**src/rtl/spi_slave_transceiver.sv**
```systemverilog
// spi_slave_transceiver: word-oriented SPI target with CPOL/CPHA modes, tx/rx single-word buffers and flags.
// Optional SPI_SLAVE_OVERRUN_EN adds o_overrun, flagging a word completed while rx_buf was still unread.
module spi_slave_transceiver #(
   parameter int WIDTH       = 8,
   parameter int SYNC_STAGES = 2
) (
   input  logic             i_clk,
   input  logic             i_rst_n,
   input  logic [WIDTH-1:0] i_tx_data,
   output logic [WIDTH-1:0] o_rx_data,
   input  logic             i_wr_en,
   input  logic             i_read,
   input  logic [1:0]       i_mode,
   output logic             o_tx_not_empty,
   output logic             o_rx_not_empty,
   output logic             o_request,
   output logic             o_selected,
`ifdef SPI_SLAVE_OVERRUN_EN
   output logic             o_overrun,
`endif
   input  logic             i_spi_clk,
   input  logic             i_spi_cs_n,
   input  logic             i_spi_data_in,
   output logic             o_spi_data_out,
   output logic             o_spi_data_oe
);
   localparam int CW = $clog2(WIDTH);
   localparam logic [CW-1:0] LAST = CW'(WIDTH - 1);

   typedef enum logic {S_IDLE, S_ACTIVE} state_t;
   state_t r_state, w_state_next;

   logic [SYNC_STAGES-1:0] r_sclk_sync, r_cs_sync, r_mosi_sync;
   logic                   r_sclk_d, r_cs_d;
   logic [WIDTH-1:0]       r_tx_buf, r_tx_sh, r_rx_sh, r_rx_buf;
   logic [CW-1:0]          r_bit_cnt;
   logic                   r_tne, r_rne, r_req, r_fresh, r_miso_q, r_ovr;

   logic w_sclk, w_cs_n, w_mosi, w_cpol, w_cpha, w_lead, w_trail, w_act;
   logic w_sample, w_shift, w_start, w_load, w_done;
   logic [WIDTH-1:0] w_rx_word;

   assign w_sclk    = r_sclk_sync[SYNC_STAGES-1];
   assign w_cs_n    = r_cs_sync[SYNC_STAGES-1];
   assign w_mosi    = r_mosi_sync[SYNC_STAGES-1];
   assign w_cpol    = i_mode[1];
   assign w_cpha    = i_mode[0];
   assign w_lead    = (r_sclk_d == w_cpol) && (w_sclk != w_cpol);
   assign w_trail   = (r_sclk_d != w_cpol) && (w_sclk == w_cpol);
   assign w_act     = (r_state == S_ACTIVE) && !w_cs_n;
   assign w_sample  = w_act && (w_cpha ? w_trail : w_lead);
   assign w_shift   = w_act && (w_cpha ? w_lead : w_trail);
   assign w_start   = (r_state == S_IDLE) && r_cs_d && !w_cs_n;
   // r_fresh stops the first CPHA=1 shift edge from reloading over the word loaded at select
   assign w_load    = w_start || (w_shift && r_bit_cnt == '0 && !r_fresh);
   assign w_done    = w_sample && (r_bit_cnt == LAST);
   assign w_rx_word = {r_rx_sh[WIDTH-2:0], w_mosi};

   always_ff @(posedge i_clk or negedge i_rst_n) begin
      if (!i_rst_n) r_state <= S_IDLE;
      else          r_state <= w_state_next;
   end

   always_comb begin
      w_state_next = r_state;
      if (r_state == S_IDLE && w_start) w_state_next = S_ACTIVE;
      if (r_state == S_ACTIVE && w_cs_n) w_state_next = S_IDLE;
   end

   always_ff @(posedge i_clk or negedge i_rst_n) begin
      if (!i_rst_n) begin
         r_sclk_sync <= '0;
         r_cs_sync   <= '1;
         r_mosi_sync <= '0;
         r_sclk_d    <= 1'b0;
         r_cs_d      <= 1'b1;
         r_tx_buf    <= '0;
         r_tx_sh     <= '0;
         r_rx_sh     <= '0;
         r_rx_buf    <= '0;
         r_bit_cnt   <= '0;
         r_tne       <= 1'b0;
         r_rne       <= 1'b0;
         r_req       <= 1'b0;
         r_fresh     <= 1'b0;
         r_miso_q    <= 1'b0;
         r_ovr       <= 1'b0;
      end else begin
         r_sclk_sync <= {r_sclk_sync[SYNC_STAGES-2:0], i_spi_clk};
         r_cs_sync   <= {r_cs_sync[SYNC_STAGES-2:0], i_spi_cs_n};
         r_mosi_sync <= {r_mosi_sync[SYNC_STAGES-2:0], i_spi_data_in};
         r_sclk_d    <= w_sclk;
         r_cs_d      <= w_cs_n;
         if (i_wr_en) begin
            r_tx_buf <= i_tx_data;
            r_tne    <= 1'b1;
         end else if (w_load) begin
            r_tne    <= 1'b0;
         end
         if (w_load)                             r_tx_sh <= r_tne ? r_tx_buf : '0;
         else if (w_shift && r_bit_cnt != '0)    r_tx_sh <= r_tx_sh << 1;
         r_fresh  <= w_start ? 1'b1 : (w_shift ? 1'b0 : r_fresh);
         r_miso_q <= r_tx_sh[WIDTH-1];
         if (!w_act)        r_bit_cnt <= '0;
         else if (w_sample) r_bit_cnt <= w_done ? '0 : r_bit_cnt + 1'b1;
         if (w_sample) r_rx_sh  <= w_rx_word;
         if (w_done)   r_rx_buf <= w_rx_word;
         r_req <= w_done;
         r_rne <= w_done | (r_rne & ~i_read);
         r_ovr <= (w_done & r_rne) | (r_ovr & ~i_read);
      end
   end

   assign o_rx_data      = r_rx_buf;
   assign o_tx_not_empty = r_tne;
   assign o_rx_not_empty = r_rne;
   assign o_request      = r_req;
   assign o_selected     = (r_state == S_ACTIVE);
   assign o_spi_data_oe  = o_selected;
   assign o_spi_data_out = o_selected & r_miso_q;
`ifdef SPI_SLAVE_OVERRUN_EN
   assign o_overrun      = r_ovr;
`else
   logic w_ovr_unused;
   assign w_ovr_unused   = r_ovr;
`endif
endmodule
```
**config.mk**
```make
export PLATFORM = ihp-sg13g2
export DESIGN_NAME = spi_slave_transceiver
export DESIGN_NICKNAME = d
export VERILOG_FILES = /design/src/rtl/spi_slave_transceiver.sv
export SDC_FILE = /design/constraint.sdc
export NUM_CORES = 1
export LEC_CHECK = 0
export ABC_AREA = 0
export BUFFER_PORTS_ARGS = -buffer_cell sg13g2_buf_2
export CAP_MARGIN = 20
export CORE_ASPECT_RATIO = 1.1
export CORE_MARGIN = 20
export CORE_UTILIZATION = 45
export DETAILED_ROUTE_END_ITERATION = 12
export PLACE_DENSITY = 0.71
export SYNTH_ARGS = -nofsm -noshare
export SYNTH_HDL_FRONTEND = slang
export SYNTH_SLANG_ARGS = --single-unit
```
**constraint.sdc**
```tcl
create_clock -name i_clk -period 1.45 [get_ports i_clk]
set_clock_uncertainty 0.2 [all_clocks]
set_input_delay 0.145 -clock i_clk [delete_from_list [all_inputs] [get_ports i_clk]]
set_output_delay 0.145 -clock i_clk [all_outputs]
set_load 0.05 [all_outputs]
```
==> results of run 1 <==
routing by layer:
layer	share of wire	GRT usage	wire length (um)
Metal5	0	0	0
Metal4	0.0095	0	45
Metal3	0.44	0.0644	2070
Metal2	0.55	0.118	2630
sequential cells by signal (all words and copies together), names as in the netlist, 2 cells and up:
register     count
r_mosi_sync      2
r_sclk_sync      2
r_rx_sh          7
r_cs_sync        2
r_tx_buf         8
r_bit_cnt        3
o_rx_data        8
r_tx_sh          8
cell families after synthesis:
group	after synthesis
AOI/OAI and AO/OA	20
xor gates and xnor gates	3
buffers and inverters	16
DFF	48
muxes	25
and+or+nand+nor	30
cell type report:
| type | count | area, um2 |
|---|---|---|
| clock buffers | 9 | 131 |
| fillers | 371 | 3040 |
| inverters | 11 | 59.9 |
| multi-input cells | 78 | 1010 |
| flip-flops and latches | 48 | 2350 |
| repair buffers | 60 | 664 |
worst max-delay path, delay by kind of cell, from the launching register on:
family,cells,cell delay (ns)
and+or+nand+nor,3,0.55
AOI/OAI and AO/OA,2,0.26
DFF,1,0.20
stage by stage:
stage                     total power, W  utilization
after floorplan                  0.00210            -
after global placement           0.00216        0.524
after detailed placement         0.00217        0.524
after CTS                        0.00268        0.581
after global routing             0.00276        0.581
final                            0.00266        0.581
where the power goes:
group          switching [W]  internal (W)  total, W
Clock               0.000254      0.000228  0.000481
Combinational      0.0000862      0.000115  0.000201
Sequential         0.0000465       0.00193   0.00198
cell usage after synthesis, drive strengths merged:
cell,instances
nand3,1
dfrbpq,48
nor2b,3
nand2,5
and2,3
xnor2,3
a22oi,2
buf,5
or3,1
a21o,2
and3,1
a21oi,8
nand2b,5
o21ai,3
a221oi,5
nand3b,2
or2,1
nor2,4
nor3,4
inv,11
mux2,25
worst paths after layout:
path,start,cells past startpoint,slack [ns],endpoint
worst max-delay path,r_bit_cnt[0],5,0.13,r_tx_sh[0]
worst min-delay path,r_mosi_sync[0],0,0.001,r_mosi_sync[1]
worst max register to register,r_bit_cnt[0],5,0.13,r_tx_sh[0]
worst min register to register,r_mosi_sync[0],0,0.001,r_mosi_sync[1]
max in group asynchronous,i_rst_n,4,0.35,o_rx_data[3]
min in group asynchronous,i_rst_n,2,0.32,r_tx_sh[6]
cells in the final DEF, fill, tap and decap left out, types with 4 or more instances in the layout:
cell	synthesis	layout
nand2b_1	5	5
buf_1	3	10
a221oi_1	5	5
buf_2	1	32
nand2_1	4	4
buf_4	0	9
inv_1	11	11
mux2_1	23	23
dlygate4sd3_1	0	17
dfrbpq_1	48	48
a21oi_1	7	7
what timing repair did:
action / 4_1_cts / 5_1_grt
endpoints found under the hold margin: 19 / 0
endpoints found under the setup margin: 0 / 0
resized for setup: 0 / 0
hold buffers: 17 / 0
==> metrics.txt, run 1 <==
RSZ-0062 raised after global routing false; Vias approximately 1200; routed vias/inst between 5 and 6; share of cells above drive strength 1 0.233; Slew HR 0.911; Die Span X around 120 um; post-synthesis mux area share 0.132; Cell Chain, Critical Path or3_1 > o21ai_1 > nand2b_1 > nor2b_1 > a21o_1; Crit Path Class reg2reg; die area 16400 um2; Setup TNS 0 ns; cell count after synthesis 142; Worst-path clk slew around 0.040 ns; minimum clock period 1.32 ns; simple-gate portion of the synthesized area 0.0819; worst setup margin ~0.13 ns; max_cap viols 0; combinational family with the most area after synthesis multiplexers; post-route ant nets 0; routed len/inst 23.1 um; gp weighted congestion about 0.52; Final Hold Fails 0; Achievable Freq between 700 and 800 MHz; Layout Nets ~230; startpoint types flip-flop; row cnt 23; largest net degree at the start of global routing 9; Tap Count 0; core area 7260 um2; io pins 31; drt total wl approximately 4.7 mm; Worst VDD drop 4.95 mV; DRT Pass-1 Iters 4; CTS Buf Count 9; status complete, no violations; LEAKAGE between 200 and 250 nW; synthesized area 3480 um2; Antenna Cells 0; fin cells 206; largest cells by area after synthesis dfrbpq_1 68%, mux2_1 12%, a221oi_1 2.1%, a21oi_1 1.8%, inv_1 1.7%; CTS tree built; Placed Area 3810 um2; Worst EP arrival 1.24 ns; pre-CTS setup slack roughly 0.022 ns; WHS about 0.0013 ns; first-pass GRT wire length slightly below 8 mm; vias in the first global route between 1000 and 1500; hold crit path type reg2reg; sequential-to-total area share from yosys stat 0.676; Worst Path Required between 1 and 1.5 ns; max-slew violation count 0; GRT Total Usage 0.0438; CP Capture Type flip-flop; crit-path max cell delay between 0.2 and 0.25 ns; max-fanout violation count 0; initial antenna violation count 0; Worst Max-Slew Pin Slew between 0.2 and 0.25 ns; Post-Syn Nets around 160; CP max stage cell nor2b_1; Power Density around 630 nW/um2; H-tree depth 3; DRT iter0 DRCs 55; global route overflow 0; hpwl dp 3.60 mm; Setup Fix Bufs, Post-CTS 0; clock sink count between 40 and 50; final worst-path cycle share 0.912; initial core utilization 0.479; DR DRC count 0; leading area contributor after synthesis dfrbpq_1; Die Ht 132 um; XOR/XNOR share of the synthesized area 0.0125; synthesized area per cell ~24 um2; Synthesis Warnings 1; post-route design area between 4000 and 5000 um2; input/output buffers 30; post-synth top area share 0.676; Synth Register Bits 48; clock tree buffer depth 2; worst skew pair latency about 0.23 ns; Root Driver buf_4; # setup viols final 0; CP Max Fanout 6; area grow syn2layout 21.3%; dpl cells 180; Distinct cells, synth 28; Compound-Gate Fraction of Synth Area 0.0647
Power figures use the tool's default switching activity.
==> inputs of run 2 (changes only) <==
--- a/config.mk
+++ b/config.mk
@@ -6,13 +6,13 @@
 export NUM_CORES = 1
 export LEC_CHECK = 0
 export ABC_AREA = 0
-export BUFFER_PORTS_ARGS = -buffer_cell sg13g2_buf_2
+export BUFFER_PORTS_ARGS = -buffer_cell sg13g2_buf_4
 export CAP_MARGIN = 20
 export CORE_ASPECT_RATIO = 1.1
 export CORE_MARGIN = 20
 export CORE_UTILIZATION = 45
 export DETAILED_ROUTE_END_ITERATION = 12
-export PLACE_DENSITY = 0.71
+export PLACE_DENSITY = 0.73
 export SYNTH_ARGS = -nofsm -noshare
 export SYNTH_HDL_FRONTEND = slang
 export SYNTH_SLANG_ARGS = --single-unit
==> constraint.sdc (replaced) <==
create_clock -name i_clk -period 1.1 [get_ports i_clk]
set_clock_uncertainty 0.2 [all_clocks]
set_input_delay 0.11 -clock i_clk [delete_from_list [all_inputs] [get_ports i_clk]]
set_output_delay 0.11 -clock i_clk [all_outputs]
set_load 0.05 [all_outputs]
==> run 2 against run 1 <==
Compared with the run above:
- the run now ends with hold timing, setup timing unresolved
- wire length is 12% higher
- sequential power is 32% higher
- core utilization is 5.7 points higher
- critical endpoint is now o_tx_not_empty
- highest routed layer unchanged
==> metrics.txt, run 2 (synthesis gave the netlist of run 1 again) <==
gp weighted congestion roughly 0.53; DR DRC count 0; Worst VDD drop 8.89 mV; most common cell after layout, fill and taps aside dfrbpq_1; sequential share of power 0.713; post-route ant nets 0; Vias 1246; initial antenna violation count 0; Power Density roughly 790 nW/um2; H-tree depth 3; failing checks hold timing, setup timing; Worst Max-Slew Pin Slew approximately 0.22 ns; Antenna Cells 0; hold path startpoint r_sclk_sync[0]; GRT Total Usage 0.0491; Placed Area 4120 um2; Crit Path Class reg2reg; worst flop-to-flop path endpoint o_tx_not_empty; clock power share 0.204; first-pass GRT wire length just under 9 mm; DRT iter0 DRCs 74; hold path cells 0; Worst Path Required between 1 and 1.5 ns; max_cap viols 0; RSZ-0062 raised after global routing true; largest net degree at the start of global routing 9; routed vias/inst approximately 5.4; Achievable Freq approximately 800 MHz; flop2flop setup slack -0.13 ns; Worst EP arrival about 1.2 ns; row cnt 23; Layout Nets ~240; CP Capture Type flip-flop; clock sink count 48; CP max stage cell dfrbpq_2; reg-to-reg startpoint r_bit_cnt[0]; status finished, violations left; hold crit path type reg2reg; DRT Pass-1 Iters 4; startpoint types flip-flop; Cell Chain, Critical Path or3_1 > buf_1 > nor3_2 > a21oi_2 > buf_8 > buf_1 > a21o_1; CP Max Fanout 8; share of cells above drive strength 1 0.310; Switching Share 0.155; cell repeated most along the worst path buf_1; max-slew violation count 0; Tap Count 0; worst skew pair latency between 0.2 and 0.25 ns; final worst-path cycle share 1.12; Final Hold Fails 3; die area ~16000 um2; Die Span X approximately 120 um; most frequent cells in the layout 41 x dfrbpq_1, 40 x buf_4, 29 x buf_1; clock tree buffer depth 2; sw power around 0.00057 W; routed len/inst about 23 um; vias in the first global route around 1400; CTS Buf Count 9; hpwl dp a little under 4 mm; core area 7260 um2; minimum clock period approximately 1.2 ns; WHS -0.00164 ns; # setup viols final 25; Slew HR 0.911; Root Driver buf_4; max-fanout violation count 0; drt total wl about 5.3 mm; post-route design area between 4000 and 5000 um2; Worst-path clk slew 0.05 ns; worst setup margin -0.130 ns; crit-path max cell delay 0.20 ns; crit-path leading delay family simple AND/OR/NAND/NOR gates; LEAKAGE 207 nW; Pint roughly 0.0031 W; CTS tree built; Die Ht ~130 um; input/output buffers 30; Hold EP r_sclk_sync[1]; initial core utilization 0.479; Bufs and invs on worst path 3; global route overflow 0; io pins 31; R2R depth 7; area grow syn2layout 33.2%; Logic pwr share 0.083
## run 2: cell count changes in the layout (fill, tap and decap cells not counted), sizes merged
cell         delta
buf            +26
dlygate4sd3     -3
## run 2: per-layer routing
layer	routed length, um	global-route usage
Metal2	3060	0.131
Metal3	2190	0.0732
Metal4	64	0
Metal5	0	0
## run 2: repair_timing
action	4_1_cts	5_1_grt
pin swaps	7	9
hold endpoints to repair	17	0
endpoints found under the setup margin	26	31
hold buffers	14	0
setup buffers	4	2
gates resized for setup	10	11
## run 2: cell type report
| cell class | count | area (um2) |
|---|---|---|
| timing repair buffer | 76 | 978 |
| multi-input combinational | 78 | 1050 |
| sequential | 48 | 2360 |
| inverter | 11 | 59.9 |
| fill | 321 | 2630 |
| clock buffer | 16 | 181 |
## run 2: power groups by stage
stage / Sequential (W) / Combinational [W] / Clock, W
2_1_floorplan: 0.00263 / 0.000146 / 0
4_1_cts: 0.00261 / 0.000307 / 0.000769
6_report: 0.00262 / 0.000306 / 0.000748
5_1_grt: 0.00263 / 0.000335 / 0.000832
3_5_place_dp: 0.00264 / 0.000263 / 0
3_3_place_gp: 0.00263 / 0.000251 / 0
## run 2: through the flow
stage / cells / total power (W) / setup TNS (ns) / util / setup WS (ns)
floorplan: 142 / 0.00277 / -1.24 / - / -0.103
global placement: 194 / 0.00289 / -3.93 / 0.568 / -0.223
detailed placement: 194 / 0.00290 / -4.75 / 0.568 / -0.264
CTS: 228 / 0.00369 / -2.58 / 0.634 / -0.135
global route: 229 / 0.00379 / -3.48 / 0.638 / -0.188
finish: 229 / 0.00367 / -2.15 / 0.638 / -0.130
## run 2: worst max path at each step
stage                      to  slack [ns]      startpoint  cells past startpoint
6_report       o_tx_not_empty       -0.13    r_bit_cnt[0]                      7
5_1_grt            r_tx_sh[6]       -0.19    r_bit_cnt[0]                      7
4_1_cts          o_rx_data[5]       -0.13  r_sclk_sync[1]                      6
3_5_place_dp     o_rx_data[5]       -0.26       i_mode[0]                      7
3_3_place_gp     o_rx_data[5]       -0.22       i_mode[0]                      7
2_1_floorplan    o_rx_data[0]       -0.10       i_mode[0]                      6
==> inputs of run 3 (changes only) <==
--- a/config.mk
+++ b/config.mk
@@ -13,6 +13,8 @@
 export CORE_UTILIZATION = 45
 export DETAILED_ROUTE_END_ITERATION = 12
 export PLACE_DENSITY = 0.73
+export RECOVER_POWER = 50
+export REMOVE_ABC_BUFFERS = 1
 export SYNTH_ARGS = -nofsm -noshare
 export SYNTH_HDL_FRONTEND = slang
 export SYNTH_SLANG_ARGS = --single-unit
==> run 3 against run 2 <==
Compared with the run above:
- the flow still finishes with violations (hold timing, setup timing)
- critical path depth shrank 1
- first-iteration DRC count shrank 8.1%
- die area is the same
- register-to-register slack is essentially flat
- non-clock buffer count grew 2
- sequential power is essentially flat
- sequential share of layout area grew 0.61 points
- global-route usage shrank 0.086 points
- cell area shrank 1.5%
- sequential cell count is the same
- worst hold slack is essentially flat
- combinational power shrank 1%
- critical endpoint is now o_rx_data[5]
- highest routed layer unchanged
==> metrics.txt, run 3 (synthesis gave the netlist of run 1 again) <==
Switching Share 0.150; GRT Total Usage 0.0482; Worst VDD drop between 20 and 25 mV; die area 16400 um2; reg-to-reg startpoint r_sclk_sync[1]; first-pass GRT wire length 8.68 mm; Worst Max-Slew Pin Slew between 0.2 and 0.25 ns; area grow syn2layout 31.3%; max-slew violation count 0; DRT iter0 DRCs 68; WHS -0.00117 ns; CTS Buf Count 9; Achievable Freq around 800 MHz; Logic pwr share 0.085; Tap Count 0; Worst-path clk slew 0.04 ns; worst setup path startpoint r_sclk_sync[1]; post-route ant nets 0; Root Driver buf_4; Metal3 WL post-DR about 2.3 mm; Worst EP arrival around 1.1 ns; Slew HR 0.911; hpwl dp between 3 and 4 mm; routed len/inst 23.6 um; input/output buffers 30; sw power ~0.00053 W; failing checks hold timing, setup timing; startpoint types flip-flop; final worst-path cycle share 1.11; Final Hold Fails 1; most common cell after layout, fill and taps aside dfrbpq_1; Crit Path Class reg2reg; DR DRC count 0; status finished, violations left; H-tree depth 3; minimum clock period roughly 1.2 ns; worst flop-to-flop path endpoint o_rx_data[5]; post-route design area about 4600 um2; vias in the first global route roughly 1400; sequential share of power 0.734; LEAKAGE between 200 and 250 nW; hold path startpoint r_sclk_sync[0]; Layout Nets approximately 240; gp weighted congestion 0.521; Vias around 1300; area of the multi-input gates ~1000 um2; routed wl Metal4 ~55 um; largest net degree at the start of global routing 9; storage element area around 2400 um2; CTS tree built; Power Density between 700 and 800 nW/um2; clock tree buffer depth 2; routed vias/inst between 5 and 6; most frequent cells in the layout 45 x dfrbpq_1, 31 x buf_4, 29 x buf_1; Die Ht between 100 and 150 um; Die Span X ~120 um; Layout fillers 343; Placed Area between 4000 and 5000 um2; worst setup margin -0.117 ns; initial core utilization 0.479; max_cap viols 0; CP Max Fanout 8; RSZ-0062 raised after global routing true; max-fanout violation count 0; share of cells above drive strength 1 0.250; # setup viols final 26; row cnt 23; core area a little over 7000 um2; clock sink count 48; DRT Pass-1 Iters 4; R2R depth 6; Setup TNS -1.77 ns; flop2flop setup slack -0.12 ns; Worst Path Required between 1 and 1.5 ns; io pins 31; Final Util 0.628; worst setup path end o_rx_data[5]; hold crit path type reg2reg; drt total wl approximately 5.3 mm; routed length on Metal2 roughly 3.0 mm; initial antenna violation count 0; global route overflow 0; Antenna Cells 0; clock power share 0.181; CP Capture Type flip-flop; Pint between 0.003 and 0.004 W; worst skew pair latency between 0.2 and 0.25 ns
run 3: power by group through the flow:
stage | logic [W] | clock network, W | registers, W
finish | 0.000302 | 0.000645 | 0.00261
global route | 0.000328 | 0.000728 | 0.00263
CTS | 0.000303 | 0.000668 | 0.00262
detailed placement | 0.000268 | 0 | 0.00264
global placement | 0.000258 | 0 | 0.00263
floorplan | 0.000134 | 0 | 0.00263
run 3: metrics by stage:
stage	instances	power, W	setup slack (ns)
after floorplan	137	0.00276	-0.452
after CTS	223	0.00359	-0.0933
after detailed placement	197	0.00291	-0.249
after global placement	197	0.00289	-0.219
final	224	0.00356	-0.117
after global routing	224	0.00368	-0.164
run 3: worst min-delay path by stage:
stage | end | slack [ns] | depth (start not counted)
6_report | r_sclk_sync[1] | -0.001 | 0
2_1_floorplan | r_mosi_sync[0] | -0.06 | 0
4_1_cts | r_sclk_sync[1] | 0.001 | 0
3_5_place_dp | r_sclk_sync[1] | -0.01 | 0
5_1_grt | r_mosi_sync[1] | 0.01 | 0
3_3_place_gp | r_sclk_sync[1] | -0.02 | 0
run 3: timing repair:
item                                   4_1_cts  5_1_grt
pin swaps                                    9        5
hold buffers                                14        0
resized for setup                            9        6
endpoints found under the hold margin       14        0
setup buffers                                4        2
setup endpoints to repair                   29       30
run 3: cell type report:
class / count / share of cell area
clock buffer: 9 / 0.0286
inverter: 11 / 0.0131
multi-input combinational: 78 / 0.227
sequential: 48 / 0.517
timing repair buffer: 78 / 0.215
run 3: critical path, cell delays in order (launching register included):
cell and delay (ns):
dfrbpq_2 0.20, nand2b_1 0.08, mux2_2 0.14, nor3_2 0.09, and2_2 0.14, buf_8 0.09, mux2_1 0.16
run 3: per-layer routing:
metal	vias to the layer above	share of wire	global-route usage
Metal5	-	0	0
Metal4	0	0.010	0
Metal3	13	0.43	0.0732
Metal2	547	0.56	0.127
Metal1	697	-	-
